## config.mk

```make
export PLATFORM = asap7
export DESIGN_NAME = comparator_serial_nbit
export DESIGN_NICKNAME = d
export VERILOG_FILES = /design/src/rtl/comparator_serial_nbit_pkg.sv /design/src/rtl/comparator_serial_nbit_1bit.sv /design/src/rtl/comparator_serial_nbit.sv
export SDC_FILE = /design/constraint.sdc
export NUM_CORES = 1
export LEC_CHECK = 0
export BUFFER_PORTS_ARGS = -buffer_cell BUFx2_ASAP7_75t_R
export CORE_MARGIN = 1.2
export CORE_UTILIZATION = 56
export CORNER = BC
export DETAILED_ROUTE_END_ITERATION = 8
export PLACE_DENSITY = 0.84
export SLEW_MARGIN = 20
export SYNTH_ARGS = -nofsm -noshare
export SYNTH_HDL_FRONTEND = slang
export SYNTH_SLANG_ARGS = --single-unit
```

## constraint.sdc

```tcl
# times in ps, capacitances in fF
create_clock -name clk -period 297 [get_ports clk]
set_clock_uncertainty 15 [all_clocks]
set_input_delay 59.4 -clock clk [delete_from_list [all_inputs] [get_ports clk]]
set_output_delay 59.4 -clock clk [all_outputs]
set_load 1 [all_outputs]
```

## src/rtl/comparator_serial_nbit_pkg.sv

```systemverilog
// Shared definitions for the bit-serial magnitude comparator: FSM state encodings
// and one-hot result constants ordered {equal, greater, lesser}.
package comparator_serial_nbit_pkg;

   typedef enum logic [1:0] {
      S_IDLE    = 2'd0,
      S_COMPARE = 2'd1,
      S_DONE    = 2'd2
   } state_t;

   localparam logic [2:0] RES_NONE = 3'b000;
   localparam logic [2:0] RES_EQ   = 3'b100;
   localparam logic [2:0] RES_GT   = 3'b010;
   localparam logic [2:0] RES_LT   = 3'b001;

   // Exchange greater and lesser, keep equal; used when a sign bit flips the sense.
   function automatic logic [2:0] swap_sense(input logic [2:0] res);
      return {res[2], res[0], res[1]};
   endfunction

endpackage

```

## src/rtl/comparator_serial_nbit_1bit.sv

```systemverilog
// Single-bit magnitude cell of the comparator library: one-hot equal/greater/lesser of a versus b.
module comparator_1bit (
   input  logic a,
   input  logic b,
   output logic equal,
   output logic greater,
   output logic lesser
);

   assign equal   = ~(a ^ b);
   assign greater = a & ~b;
   assign lesser  = ~a & b;

endmodule

```

## src/rtl/comparator_serial_nbit.sv

```systemverilog
// N-bit MSB-first bit-serial magnitude comparator with start/done handshake and registered one-hot flags.
// Define COMPARATOR_SIGNED_EN for a two's-complement compare; otherwise the compare is unsigned.
module comparator_serial_nbit
   import comparator_serial_nbit_pkg::*;
#(
   parameter int WIDTH = 8
) (
   input  logic             clk,
   input  logic             rst,
   input  logic             start,
   input  logic [WIDTH-1:0] a,
   input  logic [WIDTH-1:0] b,
   output logic             busy,
   output logic             done,
   output logic             equal,
   output logic             greater,
   output logic             lesser
);

   localparam int IDX_W = $clog2(WIDTH);
   localparam logic [IDX_W-1:0] MSB_IDX = IDX_W'(WIDTH - 1);

   state_t           state_r;
   logic [IDX_W-1:0] idx_r;
   logic [WIDTH-1:0] a_r;
   logic [WIDTH-1:0] b_r;
   logic [2:0]       flags_r;
   logic             busy_r;
   logic             done_r;

   logic             bit_eq_s;
   logic             bit_gt_s;
   logic             bit_lt_s;
   logic [2:0]       bit_res_s;

   comparator_1bit u_cell (
      .a       (a_r[idx_r]),
      .b       (b_r[idx_r]),
      .equal   (bit_eq_s),
      .greater (bit_gt_s),
      .lesser  (bit_lt_s)
   );

   // Result of the bit under examination, with the sign-bit fix-up in the signed build.
   always_comb begin
      bit_res_s = {bit_eq_s, bit_gt_s, bit_lt_s};
`ifdef COMPARATOR_SIGNED_EN
      if ((idx_r == MSB_IDX) && !bit_eq_s) begin
         bit_res_s = swap_sense({bit_eq_s, bit_gt_s, bit_lt_s});
      end else begin
         bit_res_s = {bit_eq_s, bit_gt_s, bit_lt_s};
      end
`endif
   end

   // Control FSM, bit-index counter, operand capture and result flags.
   always_ff @(posedge clk) begin
      if (rst) begin
         state_r <= S_IDLE;
         idx_r   <= IDX_W'(0);
         a_r     <= WIDTH'(0);
         b_r     <= WIDTH'(0);
         flags_r <= RES_NONE;
         busy_r  <= 1'b0;
         done_r  <= 1'b0;
      end else begin
         case (state_r)
            S_IDLE: begin
               done_r <= 1'b0;
               if (start) begin
                  a_r     <= a;
                  b_r     <= b;
                  idx_r   <= MSB_IDX;
                  flags_r <= RES_NONE;
                  busy_r  <= 1'b1;
                  state_r <= S_COMPARE;
               end else begin
                  busy_r  <= 1'b0;
                  state_r <= S_IDLE;
               end
            end
            S_COMPARE: begin
               if (!bit_eq_s) begin
                  flags_r <= bit_res_s;
                  busy_r  <= 1'b0;
                  done_r  <= 1'b1;
                  state_r <= S_DONE;
               end else if (idx_r == IDX_W'(0)) begin
                  flags_r <= RES_EQ;
                  busy_r  <= 1'b0;
                  done_r  <= 1'b1;
                  state_r <= S_DONE;
               end else begin
                  idx_r   <= idx_r - IDX_W'(1);
               end
            end
            S_DONE: begin
               done_r <= 1'b0;
               // A start seen during the done cycle is accepted immediately.
               if (start) begin
                  a_r     <= a;
                  b_r     <= b;
                  idx_r   <= MSB_IDX;
                  flags_r <= RES_NONE;
                  busy_r  <= 1'b1;
                  state_r <= S_COMPARE;
               end else begin
                  state_r <= S_IDLE;
               end
            end
            default: begin
               state_r <= S_IDLE;
               flags_r <= RES_NONE;
               busy_r  <= 1'b0;
               done_r  <= 1'b0;
            end
         endcase
      end
   end

   assign busy    = busy_r;
   assign done    = done_r;
   assign equal   = flags_r[2];
   assign greater = flags_r[1];
   assign lesser  = flags_r[0];

endmodule

```

==> results of run 1 <==
## Yosys cell counts (all sizes together)
cell type and count:
AND2 7, DFFHQN 26, OA211 24, AND4 1
OR2 2, NOR2 2, AOI211 5, AOI22 2
INV 15, OR4 1, AO211 2, AOI21 5
NAND2 24, AO21 3, BUF 9, AOI221 2
OR5 1, AND3 3, OR3 5
## kinds of logic (layout without fill, tap and decap cells)
group / count (synthesis) / count (layout)
compound gates: 43 / 43
simple gates: 46 / 46
flops: 26 / 26
buf+inv: 24 / 44
## metal layers
| layer | vias to the layer above | track usage |
|---|---|---|
| M6 | 0 | 0 |
| M5 | 0 | 0.0285 |
| M1 | 527 | - |
| M4 | 17 | 0.0219 |
| M7 | - | 0 |
| M2 | 656 | 0.119 |
| M3 | 45 | 0.113 |
## worst max-delay path by stage
stage                           from               endpoint  slack [ps]  depth (start not counted)
2_1_floorplan  idx_r[0]$_SDFFE_PP0P_  idx_r[1]$_SDFFE_PP0P_          65                          9
3_3_place_gp   idx_r[0]$_SDFFE_PP0P_  idx_r[0]$_SDFFE_PP0P_          46                          7
3_5_place_dp   idx_r[0]$_SDFFE_PP0P_  idx_r[2]$_SDFFE_PP0P_          45                          7
4_1_cts        idx_r[0]$_SDFFE_PP0P_  idx_r[1]$_SDFFE_PP0P_          36                          7
5_1_grt        idx_r[0]$_SDFFE_PP0P_  idx_r[1]$_SDFFE_PP0P_          29                          7
6_report       idx_r[0]$_SDFFE_PP0P_  idx_r[1]$_SDFFE_PP0P_          36                          7
## flip-flops by register name, indices dropped and copies added, names as in the netlist
register	flops
a_r	8
b_r	8
busy	1
done	1
flags_r	3
idx_r	3
state_r	2
## layout make-up
type	instances	share of cell area
clock buffers	3	0.0102
repair buffers	25	0.0862
flip-flops and latches	26	0.353
multi-input cells	89	0.460
clock inverters	1	0.00339
inverters	15	0.0305
well taps	42	0.0570
## worst reg2reg max path, stage by stage (launching register included)
cell and delay, ps:
DFFHQNx1 63, BUFx3 27, NAND2x1 7, OA211x2 25, OR3x2 26, OA211x2 37, OR5x1 35, AOI221x1 12
## cell usage in the layout (no fill, tap or decap), types with 5 or more instances in the layout
cell / instances
AND2x2: 7
AOI21x1: 5
AOI211x1: 5
BUFx2: 26
INVx1: 15
DFFHQNx1: 26
OA211x2: 24
NAND2x1: 23
## power by group
part           total (W)  internal (W)  switching, W
sequential      0.000158      0.000146     0.0000121
combinational  0.0000868     0.0000429     0.0000438
clock          0.0000567     0.0000159     0.0000408
total           0.000302      0.000205     0.0000967
## stage by stage
step | instance area (um^2) | std cells | hold slack [ps] | power [W]
final | 21.5 | 201 | 20.4 | 0.000302
after global routing | 21.5 | 201 | 18.9 | 0.000313
after CTS | 21.5 | 201 | 19.7 | 0.000304
after detailed placement | 21.2 | 197 | 30.2 | 0.000250
after global placement | 21.2 | 197 | 29.6 | 0.000249
after floorplan | 19.1 | 139 | 30.6 | 0.000246
==> metrics.cfg, run 1 <==
[sta]
fmax_mhz=3830
tightest_slew_ps=88.7
period_minus_slack_ps=261
postLayoutSetupSlackWorst_ps=36.2
finalHoldViolCount=0
slew_headroom=0.723
slew_viol_final=0
finalSetupViolations=0
grt_setup_unrepaired=false
setup_tns_ps=0
period_share=0.878

[synth]
synth-simple-area-share=0.219
yosysTopAreaCell=DFFHQNx1
post-synth-top-area-fraction=0.396
synthXorXnorAreaFrac=0
yosysWarnings=1
synth_compound_area_frac=0.297
ys_seq_elements=26
seq_area_frac_synth=0.396
synth_fa_ha_area_frac=0
syn-mean-instance-area_um2=0.138
synth_comb_area_leader=compound AO/OA/AOI/OAI gates
syn_inst=139
synth_nets=158
yosys-top-cells-area=DFFHQNx1, OA211x2, NAND2x1, AOI211x1, INVx1
syn-cell-area_um2=19.1
ys_types=24

[worst_hold_path]
hp-start=rst
min_path_cells=2
min_path_type=input pin to flip-flop
holdPathEnd=busy$_SDFFE_PP0P_

[global_route]
grt-ovfl-total=0
grt_pass1_wl_um=516
first_global_vias=1278
grtUsageTotal=0.0576
grt_max_degree=37

[cells_and_area]
area_growth_pct=12.2
seq_area_um2=7.58
drive_gt1_frac=0.428
num_antenna_cells=0
postLayoutCoreUtil=0.656
multi_input_area_um2=9.87
nets=179
fillers=174

[routing]
maxUsedRoutingLayer=M5
final_antenna_net_count=0
viasPerCell=6.19
vias=1245
drt_iter0_markers=29
wl_m4_um=20
firstDrtPassIters=2
wirelength_um=296
drc=0
wl_m2_um=116
wire_per_inst_um=1.47
dr_wl_m3_um=139

[cts]
cts_sinks=26
clockBufferDepth=2
path_clk_slew_ps=34
cts_setup_buffers=0
ctsHoldBuffers=0
ctsResizeCount=0
htree_levels=1
clk_latency_ps=38
cts-root-buf=BUFx2
cts_tree=done
cts-buffers-inserted=3

[critical_path]
worstPathMaxFanout=9
cp_data_required_time_ps=306
critPathBufInv=1
r2r_start=idx_r[0]$_SDFFE_PP0P_
crit_top_cell=OA211x2
cp-end-kind=flip-flop
crit_path_top_delay_cell=DFFHQNx1
r2r-end=idx_r[1]$_SDFFE_PP0P_
reg2reg_slack_ps=36
slowest_delay_ps=63
arrival_ps=270
crit_family=compound AO/OA/AOI/OAI gates
worstSetupPathType=flip-flop to flip-flop
path_cells=BUFx3 -> NAND2x1 -> OA211x2 -> OR3x2 -> OA211x2 -> OR5x1 -> AOI221x1
worstSetupStartpointType=flip-flop
reg2reg_depth=7

[floorplan]
io_pins=24
die_y_um=8.25
core_area_um2=32.8
die-area_um2=68.0
die_w_um=8.25
start_util=0.584
row_count=21

[pwr]
power.density_nw_per_um2=14100
leakage_nw=12.3
ir_worst_vdd_uv=7890

[placed_design]
place.gp.congestion=0.451
dp_slack_ps=45.0
dp_hpwl_um=228
port_buffers=23

[outcome]
outcome=finished clean

[job]
drv_cap=0

Power figures use the tool's default switching activity.
==> run 2, diff against run 1 <==
--- a/config.mk
+++ b/config.mk
@@ -5,12 +5,13 @@
 export SDC_FILE = /design/constraint.sdc
 export NUM_CORES = 1
 export LEC_CHECK = 0
+export ABC_AREA = 1
 export BUFFER_PORTS_ARGS = -buffer_cell BUFx2_ASAP7_75t_R
 export CORE_MARGIN = 1.2
-export CORE_UTILIZATION = 56
+export CORE_UTILIZATION = 58
 export CORNER = BC
 export DETAILED_ROUTE_END_ITERATION = 8
-export PLACE_DENSITY = 0.84
+export PLACE_DENSITY = 0.85
 export SLEW_MARGIN = 20
 export SYNTH_ARGS = -nofsm -noshare
 export SYNTH_HDL_FRONTEND = slang
==> metrics.cfg, run 2 <==
[outcome]
outcome=finished clean

[job]
drv_cap=0  ; unchanged

[cts]
clockBufferDepth=2  ; unchanged
cts_sinks=26  ; unchanged
clk_latency_ps=38  ; about the same
cts_tree=done
cts_setup_buffers=0  ; unchanged
cts-root-buf=BUFx2
path_clk_slew_ps=35  ; about the same
cts-buffers-inserted=3  ; unchanged
ctsResizeCount=0  ; unchanged
ctsHoldBuffers=0  ; unchanged
htree_levels=1  ; unchanged

[pwr]
leakage_nw=15.0  ; +23%
switching_share=0.384  ; +0.0636
clock_power_share=0.174  ; -0.014
p_switching_w=0.000131  ; +36%
power_frac_seq=0.477  ; -0.048
p_int_w=0.000211  ; +2.8%
ir_worst_vdd_uv=4460  ; -44%
power_frac_comb=0.349  ; +0.062
power.density_nw_per_um2=13300  ; -5.4%

[global_route]
grt_max_degree=23  ; -38%
first_global_vias=1584  ; +24%
grtUsageTotal=0.0642  ; +0.00664
grt_pass1_wl_um=651  ; +26%
grt-ovfl-total=0  ; unchanged

[placed_design]
place.gp.congestion=0.500  ; +11%
dp_hpwl_um=316  ; +38%
place_area_um2=25.5  ; +20%
port_buffers=23  ; unchanged

[synth]
syn-cell-area_um2=23.4  ; +22%
synthFlopType=DFFHQNx1
seq_area_frac_synth=0.324  ; -0.0725
synthTopCellsByCount=DFFHQNx1, NAND2x1, AOI21x1, INVx1, OAI21x1
post-synth-top-area-fraction=0.324  ; -0.0725
ys_types=21  ; -13%
ys_seq_elements=26  ; unchanged
syn_inst=188  ; +35%
yosysWarnings=1  ; unchanged
yosysTopAreaCell=DFFHQNx1
syn-mean-instance-area_um2=0.125  ; -9.5%
async_reset_ff_frac=0  ; unchanged
yosys-top-cells-area=DFFHQNx1, AOI21x1, OAI21x1, NAND2x1, OA21x2
synth_most_common_cell=DFFHQNx1
synth_nets=207  ; +31%

[cells_and_area]
num_antenna_cells=0  ; unchanged
reg_top3=a_r: 8 flops, b_r: 8 flops
fillers=194  ; +11%
design_area_um2=25.7  ; +20%
drive_gt1_frac=0.337  ; -0.0911
final_cell_mix=DFFHQNx1, BUFx2, NAND2x1, AOI21x1, INVx1
area_growth_pct=9.89
nets=228  ; +27%

[sta]
period_share=0.839  ; -0.0388
timing.hold.ws_ps=16.7  ; -3.65 ps
period_minus_slack_ps=249  ; -11.5 ps
slew_viol_final=0  ; unchanged
finalSetupViolations=0  ; unchanged
fmax_mhz=4010  ; +4.6%
grt_setup_unrepaired=false
slew_headroom=0.637  ; -0.0861
setup_tns_ps=0  ; unchanged
tightest_slew_ps=116  ; +27.6 ps
finalHoldViolCount=0  ; unchanged

[critical_path]
worstSetupStartpointType=flip-flop
worstSetupPathType=flip-flop to flip-flop
arrival_ps=266  ; -4 ps
r2r_start=idx_r[0]$_SDFFE_PP0P_
worstSetupEndpoint=flags_r[2]$_SDFFE_PP0P_
startpoint=idx_r[0]$_SDFFE_PP0P_
reg2reg_depth=9  ; +2
crit_family=compound AO/OA/AOI/OAI gates
slowest_delay_ps=69  ; +7 ps
reg2reg_slack_ps=48  ; +12 ps
cp_data_required_time_ps=314  ; +8 ps
worstPathMaxFanout=10  ; +1
critPathBufInv=1  ; unchanged
cp-end-kind=flip-flop
worst-path-stages=9  ; +2
crit_path_top_delay_cell=DFFHQNx1
path_cells=BUFx6f -> NOR2x1 -> OAI21x1 -> AOI21x1 -> NOR2x2 -> NAND2x1 -> AOI21x1 -> OA21x2 -> NOR2x2
r2r-end=flags_r[2]$_SDFFE_PP0P_

[floorplan]
start_util=0.630  ; +0.0453
die_y_um=8.76  ; +6.2%
row_count=22  ; +4.8%
die-area_um2=76.7  ; +13%
core_area_um2=37.2  ; +14%
io_pins=24  ; unchanged
die_w_um=8.76  ; +6.2%

[routing]
wl_m4_um=26  ; +30%
maxUsedRoutingLayer=M5
drc=0  ; unchanged
dr_wl_m3_um=208  ; +50%
viasPerCell=6.20  ; +0.13%
firstDrtPassIters=2  ; unchanged
wire_per_inst_um=1.52  ; +3.5%
wl_m2_um=136  ; +17%
drt_iter0_markers=18  ; -38%
vias=1563  ; +26%
final_antenna_net_count=0  ; unchanged
wirelength_um=384  ; +30%

[worst_hold_path]
min_path_type=input pin to flip-flop

==> run 2: changes by cell type after synthesis, moves of 8 or more <==
cell,change
INVx1,+8
OA211x2,-18
OAI21x1,+20
OA21x2,+15
NOR2x1,+10
AOI21x1,+19
==> run 2: kinds of logic after synthesis <==
| logic type | after synthesis | share of synthesized area |
|---|---|---|
| compound gates | 67 | 0.322 |
| simple gates | 56 | 0.240 |
| buf+inv | 39 | 0.115 |
| flops | 26 | 0.324 |
==> run 2: worst min path at each step <==
stage	slack (ps)	from	depth (start not counted)	endpoint
5_1_grt	16	a[6]	2	a_r[6]$_SDFFE_PP0P_
2_1_floorplan	21	a_r[1]$_SDFFE_PP0P_	1	a_r[1]$_SDFFE_PP0P_
6_report	17	a[6]	2	a_r[6]$_SDFFE_PP0P_
3_5_place_dp	22	b_r[5]$_SDFFE_PP0P_	1	b_r[5]$_SDFFE_PP0P_
4_1_cts	17	b[5]	3	b_r[5]$_SDFFE_PP0P_
3_3_place_gp	22	a_r[1]$_SDFFE_PP0P_	1	a_r[1]$_SDFFE_PP0P_
==> run 2: layout make-up <==
cell class                 count  area, um^2  share of cell area
multi-input combinational    123        13.2               0.511
tap                           44        1.28              0.0498
sequential                    26        7.58               0.294
timing repair buffer          27        2.08              0.0810
clock buffer                   3       0.219             0.00849
inverter                      28        1.36              0.0527
clock inverter                 1      0.0729             0.00283
==> run 2: worst reg2reg max path, delay by kind of cell (launching register included) <==
kind | cells | stage delay [ps]
AOI/OAI and AO/OA | 4 | 78
DFF | 1 | 69
and+or+nand+nor | 4 | 51
buffers and inverters | 1 | 30
==> run 2: power groups by stage <==
stage,Combinational [W],Clock [W],Sequential [W]
floorplan,0.000118,0,0.000161
global placement,0.000117,0,0.000168
global route,0.000125,0.0000630,0.000165
detailed placement,0.000119,0,0.000168
finish,0.000119,0.0000596,0.000163
CTS,0.000119,0.0000593,0.000164
==> run 2: per-stage QoR <==
stage           util  std cells  total power, W  setup slack [ps]
5_1_grt        0.692        252        0.000352              41.3
4_1_cts        0.692        252        0.000342              50.0
3_3_place_gp   0.684        248        0.000285              53.5
6_report       0.692        252        0.000342              47.7
2_1_floorplan      -        188        0.000279              80.4
3_5_place_dp   0.684        248        0.000287              48.0
==> run 2: per-layer routing <==
layer,vias up,global-route usage
M1,645,-
M2,849,0.121
M3,54,0.148
M4,15,0.0202
M5,0,0.0194
M6,0,0
M7,-,0
==> run 3, diff against run 2 <==
==> constraint.sdc (replaced) <==
# times in ps, capacitances in fF
create_clock -name clk -period 250 [get_ports clk]
set_clock_uncertainty 15 [all_clocks]
set_input_delay 50 -clock clk [delete_from_list [all_inputs] [get_ports clk]]
set_output_delay 50 -clock clk [all_outputs]
set_load 1 [all_outputs]
==> metrics.cfg, run 3 (synthesis gave the netlist of run 2 again) <==
[cts]
clockBufferDepth=2  ; unchanged
htree_levels=1  ; unchanged
path_clk_slew_ps=35  ; about the same
cts-buffers-inserted=3  ; unchanged
ctsHoldBuffers=0  ; unchanged
cts_tree=done
cts_sinks=26  ; unchanged
cts_setup_buffers=0  ; unchanged
clk_latency_ps=38  ; about the same
cts-root-buf=BUFx2
ctsResizeCount=0  ; unchanged

[worst_hold_path]
min_path_type=input pin to flip-flop

[routing]
vias=1537  ; -1.7%
viasPerCell=6.05  ; -2.4%
wire_per_inst_um=1.53  ; +0.25%
wl_m2_um=146  ; +7.4%
drt_iter0_markers=15  ; -3
drc=0  ; unchanged
dr_wl_m3_um=203  ; -2.4%
wl_m4_um=22  ; -15%
firstDrtPassIters=2  ; unchanged
wirelength_um=388  ; +1.0%
final_antenna_net_count=0  ; unchanged

[sta]
period_minus_slack_ps=241  ; -8.15 ps
fmax_mhz=4150  ; +3.4%
finalSetupViolations=0  ; unchanged
grt_setup_unrepaired=false
slew_headroom=0.744  ; +0.108
period_share=0.965  ; +0.125
tightest_slew_ps=81.9  ; -34.4 ps
slew_viol_final=0  ; unchanged
setup_tns_ps=0  ; unchanged
finalHoldViolCount=0  ; unchanged

[floorplan]
die_y_um=8.76  ; unchanged
die-area_um2=76.7  ; unchanged
row_count=22  ; unchanged
io_pins=24  ; unchanged
die_w_um=8.76  ; unchanged
core_area_um2=37.2  ; unchanged
start_util=0.630  ; unchanged

[critical_path]
crit_family=flip-flops
crit_top_cell=AOI21x1
path_cells=INVx2 -> AOI21x1 -> OAI21x1 -> NAND2x2 -> NAND2x1 -> AOI21x1 -> BUFx3 -> OAI21x1 -> AOI21x1
worstSetupPathType=flip-flop to flip-flop
worstPathMaxFanout=9  ; -1
cp_data_required_time_ps=266  ; -48 ps
worstSetupStartpointType=flip-flop
crit_path_top_delay_cell=DFFHQNx1
cp-end-kind=flip-flop
arrival_ps=257  ; -9 ps
critPathBufInv=2  ; +1
slowest_delay_ps=75  ; +6 ps

[outcome]
outcome=finished clean

[placed_design]
port_buffers=23  ; unchanged
dp_hpwl_um=316  ; about the same
place.gp.congestion=0.475  ; -4.9%

[pwr]
ir_worst_vdd_uv=4920  ; +10%
power.density_nw_per_um2=15700  ; +18%
leakage_nw=15.2  ; +1.0%

[job]
drv_cap=0  ; unchanged

[cells_and_area]
nets=230  ; +0.88%
area_growth_pct=10.6
num_antenna_cells=0  ; unchanged
drive_gt1_frac=0.343  ; +0.00632
reg_top3=a_r: 8 flops, b_r: 8 flops
final_cell_mix=DFFHQNx1, BUFx2, NAND2x1, AOI21x1, INVx1
postLayoutCoreUtil=0.697  ; +0.00470

[global_route]
first_global_vias=1586  ; +0.13%
grt_pass1_wl_um=673  ; +3.4%
grt_max_degree=23  ; unchanged
grt-ovfl-total=0  ; unchanged
grtUsageTotal=0.0674  ; +0.00324

run 3: final timing paths:
kind | start | end | slack (ps) | cells after the start
worst max register to register | idx_r[1]$_SDFFE_PP0P_ | flags_r[0]$_SDFFE_PP0P_ | 9 | 9
worst min-delay path | b[5] | b_r[5]$_SDFFE_PP0P_ | 6 | 3
worst max-delay path | idx_r[1]$_SDFFE_PP0P_ | flags_r[0]$_SDFFE_PP0P_ | 9 | 9
worst min register to register | b_r[5]$_SDFFE_PP0P_ | b_r[5]$_SDFFE_PP0P_ | 23 | 1
run 3: per-layer routing:
layer | global-route usage | up-vias | share of wire
M3 | 0.148 | 51 | 0.52
M4 | 0.0202 | 13 | 0.057
M7 | 0 | - | 0
M6 | 0 | 0 | 0
M5 | 0.0260 | 0 | 0.039
M1 | - | 649 | -
M2 | 0.131 | 824 | 0.38
run 3: cell type report:
type,count,area (um^2)
Timing Repair Buffer,29,2.26
Clock buffer,3,0.219
Tap cell,44,1.28
Inverter,28,1.36
Fill cell,208,11.3
Clock inverter,1,0.0729
Sequential cell,26,7.58
Multi-Input combinational cell,123,13.2
run 3: power breakdown:
group | switching [W] | internal, W | leakage (nW)
clock network | 0.0000514 | 0.0000190 | 0.179
logic | 0.0000882 | 0.0000565 | 10.8
registers | 0.0000165 | 0.000175 | 4.19
run 3: stage by stage:
stage | hold slack, ps | setup WS, ps | power (W) | area [um^2] | std cells
2_1_floorplan | 20.6 | 33.4 | 0.000331 | 23.4 | 188
3_3_place_gp | 22.0 | 17.3 | 0.000339 | 25.6 | 250
3_5_place_dp | 22.0 | 12.5 | 0.000342 | 25.6 | 250
4_1_cts | 6.49 | 10.7 | 0.000407 | 25.9 | 254
5_1_grt | 5.21 | 0.404 | 0.000421 | 25.9 | 254
6_report | 6.44 | 8.85 | 0.000407 | 25.9 | 254
run 3: worst reg2reg max path: stages (launching register included):
cell	delay (ps)
DFFHQNx1	75
INVx2	30
AOI21x1	18
OAI21x1	12
NAND2x2	13
NAND2x1	8
AOI21x1	21
BUFx3	22
OAI21x1	9
AOI21x1	10
